**config.mk**
```make
export PLATFORM = ihp-sg13g2
export DESIGN_NAME = seeg_spi_responder
export DESIGN_NICKNAME = d
export VERILOG_FILES = /design/src/rtl/seeg_spi_responder.sv
export SDC_FILE = /design/constraint.sdc
export NUM_CORES = 1
export LEC_CHECK = 0
export BUFFER_PORTS_ARGS = -buffer_cell sg13g2_buf_2
export CELL_PAD_IN_SITES_DETAIL_PLACEMENT = 1
export CELL_PAD_IN_SITES_GLOBAL_PLACEMENT = 2
export CORE_MARGIN = 17
export CORE_UTILIZATION = 35
export DETAILED_ROUTE_END_ITERATION = 16
export PLACE_DENSITY_LB_ADDON = 0.1
export REMOVE_ABC_BUFFERS = 1
export SLEW_MARGIN = 40
export SYNTH_ARGS = -nofsm -noshare
export SYNTH_HDL_FRONTEND = slang
export SYNTH_SLANG_ARGS = --single-unit
```
**constraint.sdc**
```tcl
create_clock -name clk -period 3.17 [get_ports clk]
set_input_delay 0.1585 -clock clk [delete_from_list [all_inputs] [get_ports clk]]
set_output_delay 0.1585 -clock clk [all_outputs]
set_load 0.005 [all_outputs]
```
**src/rtl/seeg_spi_responder.sv**
```systemverilog
// SPI mode-0 responder for one SEEG front-end port; responses lag commands by two frames.
// Optional SEEG_RESP_MONITOR_EN adds frame_valid/frame_cmd observation outputs.
module seeg_spi_responder #(
    parameter int          NUM_REGS = 16,
    parameter logic [15:0] CHIP_ID  = 16'h0020
) (
    input  logic        clk,
    input  logic        rstn,
    input  logic        cs_n,
    input  logic        sclk,
    input  logic        mosi,
    output logic        miso
`ifdef SEEG_RESP_MONITOR_EN
    ,
    output logic        frame_valid,
    output logic [31:0] frame_cmd
`endif
);

    localparam int         AW     = (NUM_REGS > 1) ? $clog2(NUM_REGS) : 1;
    localparam logic [8:0] NREGS9 = 9'(NUM_REGS);

    localparam logic [1:0] S_IDLE  = 2'd0;
    localparam logic [1:0] S_SHIFT = 2'd1;
    localparam logic [1:0] S_DONE  = 2'd2;

    // [0],[1] synchronizer flops, [2] previous synchronized value
    logic [2:0] cs_q;
    logic [2:0] sclk_q;
    logic [1:0] mosi_q;

    always_ff @(posedge clk or negedge rstn) begin
        if (!rstn) begin
            cs_q   <= 3'b111;
            sclk_q <= 3'b000;
            mosi_q <= 2'b00;
        end else begin
            cs_q   <= {cs_q[1:0], cs_n};
            sclk_q <= {sclk_q[1:0], sclk};
            mosi_q <= {mosi_q[0], mosi};
        end
    end

    logic cs_rise, cs_fall, sclk_rise, sclk_fall, mosi_s;

    assign cs_rise   =  cs_q[1] & ~cs_q[2];
    assign cs_fall   = ~cs_q[1] &  cs_q[2];
    assign sclk_rise =  sclk_q[1] & ~sclk_q[2];
    assign sclk_fall = ~sclk_q[1] &  sclk_q[2];
    assign mosi_s    =  mosi_q[1];

    logic [1:0]  state;
    logic [5:0]  bit_cnt;
    logic [31:0] rx_shift;
    logic [31:0] tx_shift;
    logic [31:0] pipe0;
    logic [31:0] pipe1;
    logic [15:0] conv_cnt;
    logic [15:0] regs [NUM_REGS];

    logic [31:0] cmd;
    logic [1:0]  op;
    logic [7:0]  addr;
    logic [15:0] data;
    logic [5:0]  chan;
    logic        addr_ok;
    logic [15:0] rd_val;
    logic [31:0] result;
    logic        exec;

    assign cmd = {rx_shift[30:0], mosi_s};

    // cs_n edges take priority over any sclk edge seen in the same cycle
    assign exec = (state == S_SHIFT) && sclk_rise && !cs_rise && !cs_fall
                  && (bit_cnt == 6'd31);

    always_comb begin
        op      = cmd[31:30];
        addr    = cmd[23:16];
        data    = cmd[15:0];
        chan    = cmd[21:16];
        addr_ok = ({1'b0, addr} < NREGS9);
        rd_val  = 16'h0000;
        if (addr == 8'hFF)
            rd_val = CHIP_ID;
        else if (addr_ok)
            rd_val = regs[addr[AW-1:0]];
        result = 32'h0;
        unique case (op)
            2'b00: result = {10'b0, chan, conv_cnt};
            2'b01: result = 32'h0;
            2'b10: result = {16'hFFFF, data};
            2'b11: result = {16'h0000, rd_val};
        endcase
    end

    always_ff @(posedge clk or negedge rstn) begin
        if (!rstn) begin
            state    <= S_IDLE;
            bit_cnt  <= 6'd0;
            rx_shift <= 32'h0;
            tx_shift <= 32'h0;
            pipe0    <= 32'h0;
            pipe1    <= 32'h0;
            miso     <= 1'b0;
        end else if (cs_rise) begin
            state <= S_IDLE;
            miso  <= 1'b0;
        end else if (cs_fall) begin
            state    <= S_SHIFT;
            bit_cnt  <= 6'd0;
            tx_shift <= pipe1;
            miso     <= pipe1[31];
        end else if (state == S_SHIFT) begin
            if (sclk_rise) begin
                rx_shift <= cmd;
                bit_cnt  <= bit_cnt + 6'd1;
                if (exec) begin
                    pipe1 <= pipe0;
                    pipe0 <= result;
                    state <= S_DONE;
                end
            end else if (sclk_fall) begin
                tx_shift <= {tx_shift[30:0], 1'b0};
                miso     <= tx_shift[30];
            end
        end else if (state == S_DONE) begin
            if (sclk_fall) begin
                tx_shift <= 32'h0;
                miso     <= 1'b0;
            end
        end
    end

    always_ff @(posedge clk or negedge rstn) begin
        if (!rstn) begin
            conv_cnt <= 16'h0;
            for (int i = 0; i < NUM_REGS; i++)
                regs[i] <= 16'h0;
        end else if (exec) begin
            if (op == 2'b00)
                conv_cnt <= conv_cnt + 16'h1;
            else if (op == 2'b01)
                conv_cnt <= 16'h0;
            if (op == 2'b10 && addr_ok)
                regs[addr[AW-1:0]] <= data;
        end
    end

`ifdef SEEG_RESP_MONITOR_EN
    always_ff @(posedge clk or negedge rstn) begin
        if (!rstn) begin
            frame_valid <= 1'b0;
            frame_cmd   <= 32'h0;
        end else begin
            frame_valid <= exec;
            if (exec)
                frame_cmd <= cmd;
        end
    end
`endif

    logic unused_bits;
    assign unused_bits = ^{rx_shift[31], cmd[29:24]};

endmodule

```
# Word level (Yosys, flattened, before mapping)
# Index checks and enable logic that the tools add are counted.
# totals
regBits	415
latch_bits	0
mem_bits_rw	0
romBits	0
input_bits	5
output_inout_bits	1
word_cells	111
mem_count	0
# classes
addsub	2
multipliers	0
div	0
magnitude_cmp	3
n_eq_ne	9
shift	0
muxes	32
n_bitwise	11
reduce_logical	27
# ops
operator	count
$bwmux W256	1
$mux W31	6
$pmux W32 S4	1
$mux W16	7
$bmux W16 S4	1
$demux W16 S4	1
$mux W6	3
$add A16 B1 Y16 const B	1
$reduce_bool A3 Y1	5
$mux W2	5
$reduce_and A3 Y1	3
$eq A8 B8 Y1 const B	1
$lt A8 B5 Y1 const B	1
$reduce_and A4 Y1	2
$reduce_bool A2 Y1	4
$mux W1	7
$add A6 B1 Y6 const B	1
$eq A2 B2 Y1 const B	3
$eq A6 B5 Y1 const B	1
$logic_and A1 B1 Y1	6
$not A1 Y1	6
$ge A5 B5 Y1 const B	1
$lt A5 B1 Y1 const B	1
$not A4 Y5	1
other kinds (9)	15

# Longest topological paths before layout
# Gate-level depths: netlist of run 1.
# logic_depth
word_depth	11
depth_mapped	10
depth_no_buf	5

# Least setup slack after synthesis of run 1
# No wires, ideal clock.
# synth_timing
path_kind	flip-flop to flip-flop
startpoint	reg cs_q[2]
endpoint	reg regs[53] (netlist name)
setup_time_ns	0.122
t_arrival_ns	1.311
setup_slack_ns	1.737
path_stages_with_launch	9
path_buffers	3
path_cell_list	dfrbpq_1 xor2_1 nor3_2 buf_8 nand4_1 nor4_2 buf_8 buf_16 mux2_1
# synth_via
elab_chain_len	7
elab_cells_between_ends	9
cone_classes	bitwise (3); reduce/logical (6)
# synth_rtl
item	line	text
start: declaration	28	logic [2:0] cs_q;
start signal: assignment	38	cs_q <= {cs_q[1:0], cs_n};
$not A1 Y1	46	assign cs_rise = cs_q[1] & ~cs_q[2];
$and A1 B1 Y1	46	
$logic_not A1 Y1	74	assign exec = (state == S_SHIFT) && sclk_rise && !cs_rise && !cs_fall
$logic_and A1 B1 Y1	74	
$logic_and A1 B1 Y1 *	74	
$logic_and A1 B1 Y1 *	75	&& (bit_cnt == 6'd31);
$reduce_and A2 Y1 (no source line) *	--	
end signal: indexed assignment	146	regs[addr[AW-1:0]] <= data;
end: declaration	59	logic [15:0] regs [NUM_REGS];
# Mark *: on every way between the ends. The rest lies on a longest branch, timed or not.
# A chain may end at the register's enable or synchronous reset.

# Worst setup path after layout of run 1
# layout_timing
startpoint	reg cs_q[1]
endpoint	reg regs[16] (netlist name)
# layout_via
elab_chain_len	6
elab_cells_between_ends	9
cone_classes	bitwise (3); reduce/logical (6)
# layout_rtl
item	line
$and A1 B1 Y1 or $not A1 Y1 (tied branches)	46, 47
$logic_not A1 Y1 or $and A1 B1 Y1 (tied branches)	74, 47
$logic_and A1 B1 Y1 or $logic_not A1 Y1 (tied branches)	74
$logic_and A1 B1 Y1 *	74
$logic_and A1 B1 Y1 *	75
$reduce_and A2 Y1 (no source line) *	--
# Marks and branches as above.

==> results by stage, run 1 <==
Timing:
- The share of the clock period used by the worst path after layout is around 73%.
- For the pin with the worst max-slew slack, the measured transition is between 0.6 and 0.7 ns.
- The relative slew slack is between 70 and 80%.
- The number of max-fanout violations in the final report came to 0.
- Between clock sinks in the finished design, the worst skew comes to between 0.006 and 0.007 ns.
- The final critical-path required period is 2.32 ns.
- The final max-slew violation count is 0.
- Setup repair after global routing left no endpoint under its margin.
- The number of failing hold endpoints at the final stage is 0.
- Setup violations remaining at the end of the flow were counted as 0.
- After layout, the worst setup slack is between 0.8 and 0.9 ns.
- The fmax is between 0.4 and 0.5 GHz.

Synth:
- The number of distinct library cells after synthesis is 32.
- The post-synthesis cell area is approximately 0.033 mm^2.
- The share of the synthesized area in the top cell type is around 60%.
- The cell count after synthesis is 1329.
- The post-synthesis average cell area is between 20 and 25 um^2.
- The predominant post-synthesis flop cell is sg13g2_dfrbpq_1.
- For this run, the number of Yosys warnings is 1.
- The leading area contributor after synthesis is sg13g2_dfrbpq_1.
- The total of flip-flops plus latches after synthesis is slightly below 400.
- The register area share after synthesis is around three fifths.
- Sorting the synthesized cells by how often they occur yields 397 x sg13g2_dfrbpq_1, 313 x sg13g2_mux2_1, 87 x sg13g2_nand2_1, 83 x sg13g2_buf_1, 64 x sg13g2_mux4_1.
- The most instantiated library cell after synthesis is sg13g2_dfrbpq_1.
- By area the synthesized netlist is led by sg13g2_dfrbpq_1 59%, sg13g2_mux2_1 17%, sg13g2_mux4_1 7.4%.

Setup path:
- The sort of element at the end of the critical path is a flip-flop.
- The worst stage delay on the critical path is around 0.44 ns.
- The worst setup slack for register-to-register paths is roughly 0.85 ns.
- The worst reg2reg path startpoint is cs_q[1].
- The logic depth of the worst register-to-register path is 7.
- The most prevalent standard cell on the critical path is sg13g2_buf_1.
- The worst setup path is launched from a flip-flop.
- The slowest stage of the critical path belongs to the cell sg13g2_nor2_1.
- The data required time of the worst path is 3.34 ns.
- The capture instance of the worst register-to-register path is regs[16].
- The critical path launch point is cs_q[1].
- The kind of critical path is flip-flop to flip-flop.
- The critical path goes through xor2_1, nor3_2, buf_1, nand4_1, nor2_1, buf_1, mux2_1.
- Of all nets on the critical path, the largest fanout is 8.
- The data arrival time of the critical path is about 2.5 ns.

CTS:
- Buffers inserted during clock tree synthesis total ~60.
- The TritonCTS sink count is between 300 and 400.
- The clock slew seen by the registers of the worst setup and hold paths is approximately 0.020 ns.
- The worst-skew pair later-pin latency is between 0.2 and 0.3 ns.
- The clock root buffer master is sg13g2_buf_16.
- The number of setup buffers added after CTS is 0.
- The number of hold buffers added after CTS is 3.
- TritonCTS built the clock tree.
- The H-tree generated during clock tree synthesis spans 3 levels.
- The clock passes through at most 3 buffers.
- In this run, post-CTS repair resized a total of 0 instances.

Job:
- The count of maximum capacitance violations is 0.

Global route:
- The first global-routing pass estimated 95800 um of wire.
- The total overflow left after global routing is 0.
- The total track usage is about 7.2%.
- The number of global-route vias before repair is 12100.
- Entering global routing, the biggest net connects 9 pins.
- The number of antenna violations at the first check in global routing is 0.

Floorplan:
- The die covers 0.116 mm^2.
- The region available for standard cell placement spans between 0.09 and 0.1 mm^2.
- The die width is 340 um.
- The starting density of the core is between 30% and 40%.
- For this floorplan the total number of well-tap instances is 0.
- The I/O pin total is 6.
- The total number of placement rows is 80.
- The die is 340 um tall.

Final layout:
- The antenna cell count is 0.
- In the final design database the tool counted around 1500 nets.
- Of the cells placed in the final design, the portion with a size suffix greater than 1 is 5.71%.
- The area growth from synthesis to layout is 10.1%.

Detailed routing:
- Dividing the detail-routed wire length by the instance count gives between 40 and 50 um.
- The final antenna-violating net count is 0.
- Summed over all layers, the routed wires come to approximately 64000 um.
- The detailed router finished its first iteration with between 300 and 400 violations.
- Detailed routing placed a total of 204 um of wire on Metal4.
- In the routed layout, each cell is associated on average with a via count of around 7.2.
- The number of remaining DRC errors is 0.
- The first detailed-routing pass ran for 4 iterations.
- The routed design uses 31100 um of Metal3 wire.
- The via count is between 10000 and 15000.
- The detailed router put a total of roughly 33000 um of wire on Metal2.

Worst hold path:
- The tightest min-delay check is of the flip-flop to flip-flop type.
- The endpoint with the worst hold slack is mosi_q[1].
- The beginning of the worst hold path is mosi_q[0].
- Counting instances, the worst hold path has a depth of 0.

Place:
- The count of input and output buffers is 5.
- At the end of routability-driven placement, the weighted congestion stood at ~0.44.
- The wire-length estimate of the detail-placed layout is between 40000 and 50000 um.
- Before CTS, the worst setup slack after placement is between 0.8 and 0.9 ns.

Outcome:
- The flow ran to the end, and the final reports show no timing, DRC or antenna violations.

Pwr:
- The largest voltage drop on the vdd net is 5.86 mV.
- The cell leakage power is about 3700 nW.
- The total design power is around 12 mW.
- The power per cell area is about 320 mW/mm^2.
[routing by layer]
| metal | track usage (%) | vias to the layer above | share of wire, % |
|---|---|---|---|
| Metal1 | - | 5484 | - |
| Metal2 | 16.8 | 5177 | 51 |
| Metal3 | 12.6 | 26 | 49 |
| Metal4 | 0.0219 | 0 | 0.32 |
| Metal5 | 0 | - | 0 |
[report_power, final]
group | total, mW | switching, mW | internal [mW]
clock | 4.53 | 1.52 | 3.00
combinational | 0.265 | 0.200 | 0.0651
sequential | 6.90 | 0.0621 | 6.84
total | 11.7 | 1.79 | 9.90
[state kept, by name (all words and copies together) (netlist names), 2 cells and up]
| register | count |
|---|---|
| bit_cnt | 6 |
| state | 2 |
| pipe1 | 23 |
| pipe0 | 23 |
| cs_q | 3 |
| rx_shift | 31 |
| conv_cnt | 16 |
| sclk_q | 3 |
| regs | 256 |
| tx_shift | 31 |
| mosi_q | 2 |
[critical path: cells and delay by family, from the launching register on]
| kind | cells | cell delay, ns |
|---|---|---|
| xor gates and xnor gates | 1 | 0.23 |
| buffers and inverters | 2 | 0.51 |
| DFF | 1 | 0.22 |
| muxes | 1 | 0.22 |
| and+or+nand+nor | 3 | 1.03 |
[through the flow]
stage	hold slack (ns)	utilization (%)	TNS, ns	cell area, um^2	std cells
after floorplan	0.184	-	-35.19	31400	1195
after global placement	0.184	35.8	0	33100	1420
after detailed placement	0.188	35.8	0	33100	1420
after CTS	0.194	39.0	0	36100	1489
after global routing	0.197	39.0	0	36100	1489
final	0.193	39.0	0	36100	1489
[cell type report]
class	instances	area, um^2
Inverter	37	201
Multi-Input combinational cell	761	11800
Fill cell	5768	56400
Sequential cell	397	19400
Clock buffer	66	2970
Timing Repair Buffer	228	1710
[cell usage in the layout (no fill, tap or decap), drive strengths merged, types with 16 or more instances in the layout]
master,instances
inv,37
nand2b,16
nand2,87
o21ai,50
mux4,64
buf,291
nor2,34
mux2,313
a21oi,33
a22oi,54
a221oi,18
dfrbpq,397
[worst max path at each step]
stage,cells past startpoint,end,slack (ns)
final,7,regs[16],0.85
after global routing,7,regs[16],0.51
after CTS,7,regs[16],0.76
after detailed placement,7,regs[16],0.80
after global placement,7,regs[14],0.86
after floorplan,2,regs[128],-0.79
[cells by family after synthesis]
logic type / share of synthesized area, %
buffers and inverters: 4.82
AOI/OAI and AO/OA: 4.88
DFF: 59.3
and+or+nand+nor: 5.71
xor gates and xnor gates: 0.531
muxes: 24.8
No activity file was read; power rests on OpenSTA's default activity.
==> inputs of run 2 (changes only) <==
--- a/config.mk
+++ b/config.mk
@@ -5,6 +5,7 @@
 export SDC_FILE = /design/constraint.sdc
 export NUM_CORES = 1
 export LEC_CHECK = 0
+export ABC_AREA = 1
 export BUFFER_PORTS_ARGS = -buffer_cell sg13g2_buf_2
 export CELL_PAD_IN_SITES_DETAIL_PLACEMENT = 1
 export CELL_PAD_IN_SITES_GLOBAL_PLACEMENT = 2
==> constraint.sdc (replaced) <==
create_clock -name clk -period 2 [get_ports clk]
set_input_delay 0.1 -clock clk [delete_from_list [all_inputs] [get_ports clk]]
set_output_delay 0.1 -clock clk [all_outputs]
set_load 0.005 [all_outputs]
==> results by stage, run 2 <==
Timing:
- The relative slew slack is roughly 85%.
- The number of max-fanout violations in the final report is 0.
- The worst-case clock skew is roughly 0.0066 ns.
- The final critical-path required period is between 1.5 and 2 ns.
- The worst slack on hold paths is slightly below 0.08 ns.
- The fmax is ~0.55 GHz.
- The final setup violation count is 0.
- Setup slack on the critical path of the routed design comes to ~0.19 ns.
- Dividing the final minimum period by the clock period gives around 90%.
- The number of failing hold endpoints at the final stage is 0.
- The final max-slew violation count was 0.
- For the pin with the worst max-slew slack, the measured transition is ~0.38 ns.

Floorplan:
- The floorplan step set the die width to roughly 330 um.
- For this configuration, the core starts out at a cell density of 35.3%.
- The I/O pin total is 6.
- The core region is 0.0897 mm^2.
- The floorplan step defined a die boundary enclosing about 0.11 mm^2.
- The inserted tap cell count is 0.
- The total number of placement rows is 79.
- The floorplan step set the die height to approximately 330 um.

Synth:
- Ranked by instance count, the synthesized netlist is headed by 397 x sg13g2_dfrbpq_1, 354 x sg13g2_nand2_1, 324 x sg13g2_o21ai_1, 184 x sg13g2_a22oi_1, 85 x sg13g2_inv_1.
- The largest total area in the synthesized netlist belongs to sg13g2_dfrbpq_1.
- The post-synthesis cell area is approximately 0.032 mm^2.
- Synthesis produced between 1500 and 2000 cells.
- Averaged over all synthesized cells, the footprint is 18.1 um^2.
- The register area share after synthesis is slightly above 60%.
- Among all cell types in the netlist, the one instantiated most often is sg13g2_dfrbpq_1.
- The predominant post-synthesis flop cell is sg13g2_dfrbpq_1.
- The share of synthesized area in the top cell type comes to about 61%.
- The total of flip-flops plus latches after synthesis is between 300 and 400.
- For this run, the number of Yosys warnings is 1.
- By area the synthesized netlist is led by sg13g2_dfrbpq_1 61%, sg13g2_o21ai_1 9.3%, sg13g2_nand2_1 8.1%.
- In this run, distinct cell masters in the synthesized netlist total 29.

Setup path:
- In this run the critical register-to-register path is captured at regs[92].
- Among cell families on the critical path, the largest total delay comes from simple AND/OR/NAND/NOR gates.
- The sort of element at the end of the critical path is a flip-flop.
- The logic depth of the worst register-to-register path is 13.
- Traced cell by cell, the critical path runs through nand3_1, nor2_2, nand2_2, inv_2, nand3_1, nor3_2, buf_8, buf_2, nand3_1, buf_4, buf_2, buf_2, o21ai_1.
- Of all nets on the critical path, the largest fanout is 8.
- The worst setup slack for register-to-register paths is ~0.19 ns.
- STA puts the critical path data arrival time at 1.97 ns.
- The worst stage delay on the critical path is 0.21 ns.
- The slowest stage cell on the critical path is sg13g2_dfrbpq_1.
- The data required time of the worst path is ~2.2 ns.
- The count of buffer and inverter cells on the critical path is 6.
- The kind of start point of the critical path is a flip-flop.
- The worst reg2reg path startpoint is bit_cnt[0].
- The kind of critical path is flip-flop to flip-flop.

Final layout:
- The register with the most flip-flops in the layout has between 200 and 300 of them.
- The fraction of final layout cells with drive strength greater than 1 is under 10%.
- Relative to the synthesized area, the layout overhead comes to 12.6%.
- The most common library cell in the layout ignoring fill and taps is sg13g2_dfrbpq_1.
- Measured on the finished design, the core utilization comes to between 30% and 40%.
- The register containing the most flip-flops in the final layout is regs.
- For this run, the post-layout net count is roughly 2000.
- In the layout the commonest cells are 397 x sg13g2_dfrbpq_1, 353 x sg13g2_nand2_1, 324 x sg13g2_o21ai_1.
- The largest registers in the layout are regs (256), rx_shift (31), tx_shift (31).
- 0 antenna diodes ended up in the layout.

Place:
- The weighted congestion at the end of routability-driven global placement is between 0.4 and 0.5.
- Port buffering added 5 buffers.
- The post-place setup slack is between 0.01 and 0.015 ns.
- The HPWL after detailed placement is around 55000 um.

Worst hold path:
- The worst min-delay path class is input port to asynchronous set/reset pin.

Detailed routing:
- Dividing the detail-routed via count by the number of cells gives approximately 6.8.
- For this run, design rule violations remaining after detail routing come to 0.
- The final layout contains routed wiring with a total length of ~73000 um.
- The final antenna-violating net count is 0.
- After detailed routing, the average wire length per cell comes to between 30 and 40 um.
- For this block, the via count after detailed routing is ~14000.
- The number of optimization iterations in the first detailed-route pass is 5.
- The violation count after the first detailed-route iteration is 504.

CTS:
- In this run the deepest clock path goes through 3 buffers.
- The TritonCTS clock tree is done.
- Clock-pin slew was measured on the worst setup and hold paths at roughly 0.020 ns.
- The H-tree was split into 3 levels.
- The TritonCTS sink count is around 400.
- The worst-skew pair later-pin latency is ~0.3 ns.
- The clock root buffer master is sg13g2_buf_16.
- The number of clock buffers added by TritonCTS is slightly below 60.

Global route:
- The first global-routing pass estimated around 110000 um of wire.
- The number of global-route vias before repair is approximately 15000.
- Across every metal layer, demand over resource in global routing totals around 8.5%.
- Summed over all layers, the global routing overflow is 0.
- Entering global routing, the biggest net connects 9 pins.
- The number of antenna violations at the first check in global routing is 0.

Job:
- Across the run, the number of max-cap violations was 0.

Pwr:
- VDD sags by at most roughly 20 mV.
- Power comes to ~19 mW.
- The cell leakage power is around 3400 nW.
- The power per cell area is roughly 520 mW/mm^2.

Outcome:
- The flow ran to the end, and the final reports show no timing, DRC or antenna violations.
## run 2: cell types whose count changed in the layout (fill, tap and decap cells not counted), sizes merged, moves of 23 or more
cell / before / now
inv: 37 / 90
a22oi: 54 / 184
a21oi: 33 / 69
mux2: 313 / 16
buf: 291 / 392
nand3: 10 / 33
o21ai: 50 / 324
nor2: 34 / 63
mux4: 64 / 0
nand2: 87 / 367
## run 2: kinds of logic (layout without fill, tap and decap cells)
group                     count (synthesis)  count (layout)  share of synthesized area (%)
AOI/OAI and AO/OA                       590             590                           18.1
xor gates and xnor gates                  1               1                         0.0458
and+or+nand+nor                         514             514                           12.6
buffers and inverters                   236             485                           6.93
DFF                                     397             397                           61.4
muxes                                    16              16                          0.917
## run 2: per-layer routing
metal   wire length [um]  track usage [%]
Metal2             37900             20.3
Metal3             34100             14.3
Metal4               700                0
Metal5                 0                0
## run 2: worst max-delay path by stage
stage | start | to | slack [ns] | cells after the start
after global placement | cs_q[2] | regs[80] | 0.09 | 12
after global routing | bit_cnt[0] | regs[87] | -0.01 | 13
after detailed placement | cs_q[1] | regs[92] | 0.01 | 11
after floorplan | cs_q[2] | regs[128] | -1.30 | 10
after CTS | cs_q[1] | regs[92] | 0.04 | 12
final | bit_cnt[0] | regs[92] | 0.19 | 13
## run 2: through the flow
stage               instances  setup TNS [ns]  cell area (um^2)
finish                   2003               0             35700
global route             2003         -0.0260             35700
CTS                      1994               0             35600
detailed placement       1923               0             32500
global placement         1923               0             32500
floorplan                1608         -346.78             30000
## run 2: area by class of cell
type	count	area (um^2)
fillers	5989	54100
flip-flops and latches	397	19400
multi-input cells	1121	10100
clock buffers	66	2970
repair buffers	329	2680
inverters	90	510
## run 2: timing repair
item	4_1_cts	5_1_grt
gates resized for setup	0	6
setup endpoints to repair	2	124
pin swaps	1	5
hold endpoints to repair	3	0
hold buffers	3	0
setup buffers	2	9
## run 2: report_power, final
part / internal (mW) / switching (mW)
Clock: 4.75 / 2.49
Combinational: 0.112 / 0.426
Sequential: 10.8 / 0.0458
==> inputs of run 3 (changes only) <==
--- a/config.mk
+++ b/config.mk
@@ -7,12 +7,15 @@
 export LEC_CHECK = 0
 export ABC_AREA = 1
 export BUFFER_PORTS_ARGS = -buffer_cell sg13g2_buf_2
+export CAP_MARGIN = 20
 export CELL_PAD_IN_SITES_DETAIL_PLACEMENT = 1
 export CELL_PAD_IN_SITES_GLOBAL_PLACEMENT = 2
 export CORE_MARGIN = 17
 export CORE_UTILIZATION = 35
 export DETAILED_ROUTE_END_ITERATION = 16
+export HOLD_SLACK_MARGIN = 0.1
 export PLACE_DENSITY_LB_ADDON = 0.1
+export RECOVER_POWER = 50
 export REMOVE_ABC_BUFFERS = 1
 export SLEW_MARGIN = 40
 export SYNTH_ARGS = -nofsm -noshare
==> results by stage, run 3 (synthesis gave the netlist of run 2 again) <==
Detailed routing:
- The count of nets left with antenna violations once routing finished came out at 0.
- The violation count after the first detailed-route iteration is a little over 500.
- The average wire length per cell after detail routing is 36.3 um.
- For this run, design rule violations remaining after detail routing come to 0.
- Summed over all layers, the routed wires come to 72700 um.
- For this block, the via count after detailed routing is between 10000 and 15000.
- The number of optimization iterations in the first detailed-route pass is 5.
- The mean number of vias per cell is about 6.8.

Final layout:
- Counting the fill cells in the layout gives ~6000.
- The area of the multi-input gates is ~0.010 mm^2.
- From synthesis to final layout, the design area changed by 12.5%.
- The storage element area is 0.0194 mm^2.
- The post-route core utilization is just under 40%.
- The largest registers in the layout are regs (256), rx_shift (31), tx_shift (31).
- The register containing the most flip-flops in the final layout is regs.
- The library cells used most frequently in the layout, excluding fill and tap cells, are 397 x sg13g2_dfrbpq_1, 353 x sg13g2_nand2_1, 324 x sg13g2_o21ai_1.
- After the last flow step, the layout net total stands at between 2000 and 2500.
- The number of antenna diodes in the final layout is 0.
- The post-route netlist has under 10% of its cells at a drive strength greater than 1.
- The register with the most flip-flops in the layout has roughly 260 of them.
- The final instance count without filler cells is between 2000 and 2500.
- The most common library cell in the layout ignoring fill and taps is sg13g2_dfrbpq_1.

Timing:
- The fmax is about 0.55 GHz.
- The worst path needs roughly 1.8 ns of the cycle, external delays included.
- The final max-slew violation count was 0.
- The number of failing hold endpoints at the final stage was 0.
- The transition at the pin with the smallest max-transition slack is 0.355 ns.
- The worst slack on hold paths is 0.192 ns.
- The final setup violation count is 0.
- The share of the clock period used by the worst path after layout is between 90 and 100%.
- Measured against its own limit, the worst slew margin works out to roughly 86%.
- The number of max-fanout violations in the final report came to 0.
- Clock skew on the completed layout was measured at between 0.006 and 0.007 ns.

Setup path:
- The data arrival time of the critical path is 1.97 ns.
- STA classifies the critical path endpoint as a flip-flop.
- For this run, the slowest stage of the critical path takes about 0.21 ns.
- The kind of cell with the highest combined delay on the critical path is simple AND/OR/NAND/NOR gates.
- The slowest stage cell on the critical path is sg13g2_dfrbpq_1.
- At the worst endpoint, the required time is approximately 2.2 ns.
- The largest driver fanout on the critical path is 8.
- Traced cell by cell, the critical path runs through nand3_1, nor2_2, nand2_2, inv_2, nand3_1, nor3_2, buf_8, buf_2, nand3_1, buf_4, buf_2, buf_2, o21ai_1.
- STA classifies the critical path startpoint as a flip-flop.
- Together, buffers and inverters on the worst path number 6.
- The worst setup path is of the flip-flop to flip-flop kind.

Floorplan:
- The total number of placement rows is ~80.
- The floorplan step defined a die boundary enclosing about 0.11 mm^2.
- Pin placement for this block handled 6 I/O pins.
- The die width is 335 um.
- The vertical die dimension is between 300 and 400 um.
- The inserted tap cell count is 0.
- The placeable core area is around 0.09 mm^2.
- The starting density of the core is a little over a third.

Place:
- At the end of routability-driven placement, the weighted congestion stood at 0.437.
- The wire-length estimate of the detail-placed layout is about 55000 um.
- The number of placed instances, taps included, is 1923.
- The count of input and output buffers is 5.

Global route:
- The maximum number of pins on one net before global-route repair is 9.
- Across every metal layer, demand over resource in global routing totals 8.50%.
- The remaining global-route overflow is 0.
- The number of global-route vias before repair is about 15000.
- The global-route wire length before repair is around 110000 um.
- The number of antenna violations at the first check in global routing is 0.

Pwr:
- For this design the ratio of total power to cell area is approximately 520 mW/mm^2.
- For this design the static power due to leakage is roughly 3400 nW.
- The largest voltage drop on the vdd net is around 20 mV.

CTS:
- The TritonCTS sink count is between 300 and 400.
- The TritonCTS clock tree is done.
- The number of buffers created by CTS is around 60.
- For the worst-skew pair, the clock arrives at the later sink with an insertion delay of between 0.2 and 0.3 ns.
- Clock tree synthesis selected as its root buffer the cell sg13g2_buf_16.
- The clock slew seen by the registers of the worst setup and hold paths is approximately 0.020 ns.
- CTS built an H-tree with a depth of 3.
- The number of buffers on the longest clock path is 3.

Job:
- The count of maximum capacitance violations is 0.

Outcome:
- The flow ran to the end, and the final reports show no timing, DRC or antenna violations.

Worst hold path:
- The worst min-delay path class is flip-flop to flip-flop.
[run 3: path summary, 6_finish.rpt]
path,start,end,slack [ns],depth (start not counted)
min in group asynchronous,rstn,regs[64],0.51,2
max reg2reg,bit_cnt[0],regs[92],0.19,13
max in group asynchronous,rstn,tx_shift[26],0.50,6
min reg2reg,mosi_q[0],mosi_q[1],0.19,0
max,bit_cnt[0],regs[92],0.19,13
min,mosi_q[0],mosi_q[1],0.19,0
[run 3: timing repair]
action	in CTS	in global routing
pin swaps	1	5
setup endpoints to repair	2	124
endpoints found under the hold margin	4	0
setup buffers	2	9
hold buffers	4	0
resized for setup	0	6
[run 3: where the power goes]
group / switching, mW / internal, mW
clock: 2.49 / 4.75
combinational: 0.428 / 0.109
sequential: 0.0469 / 10.8
[run 3: cell type report]
type                       count  area share (%)
multi-input combinational   1121            28.2
sequential                   397            54.6
timing repair buffer         330            7.48
inverter                      90            1.43
clock buffer                  66            8.34
[run 3: worst register-to-register path: cells and delay by family, from the launching register on]
kind | cells | stage delay (ns)
AND/OR/NAND/NOR | 6 | 0.75
AO/OA/AOI/OAI | 1 | 0.10
buffers and inverters | 6 | 0.62
flip-flops | 1 | 0.21
[run 3: layer usage]
layer / global-route usage (%) / up-vias / wire length, um
Metal1: - / 6878 / -
Metal2: 20.3 / 6608 / 38000
Metal3: 14.3 / 93 / 34000
Metal4: 0 / 5 / 666
Metal5: 0 / - / 79
[run 3: metrics by stage]
step                setup WS [ns]  setup TNS [ns]  area [um^2]  power (mW)
finish                      0.187               0        35600        18.7
global route              -0.0122         -0.0262        35600        19.1
CTS                        0.0403               0        35600        18.8
detailed placement         0.0107               0        32500        11.5
global placement           0.0884               0        32500        11.5
floorplan                   -1.30         -346.78        30000        11.2
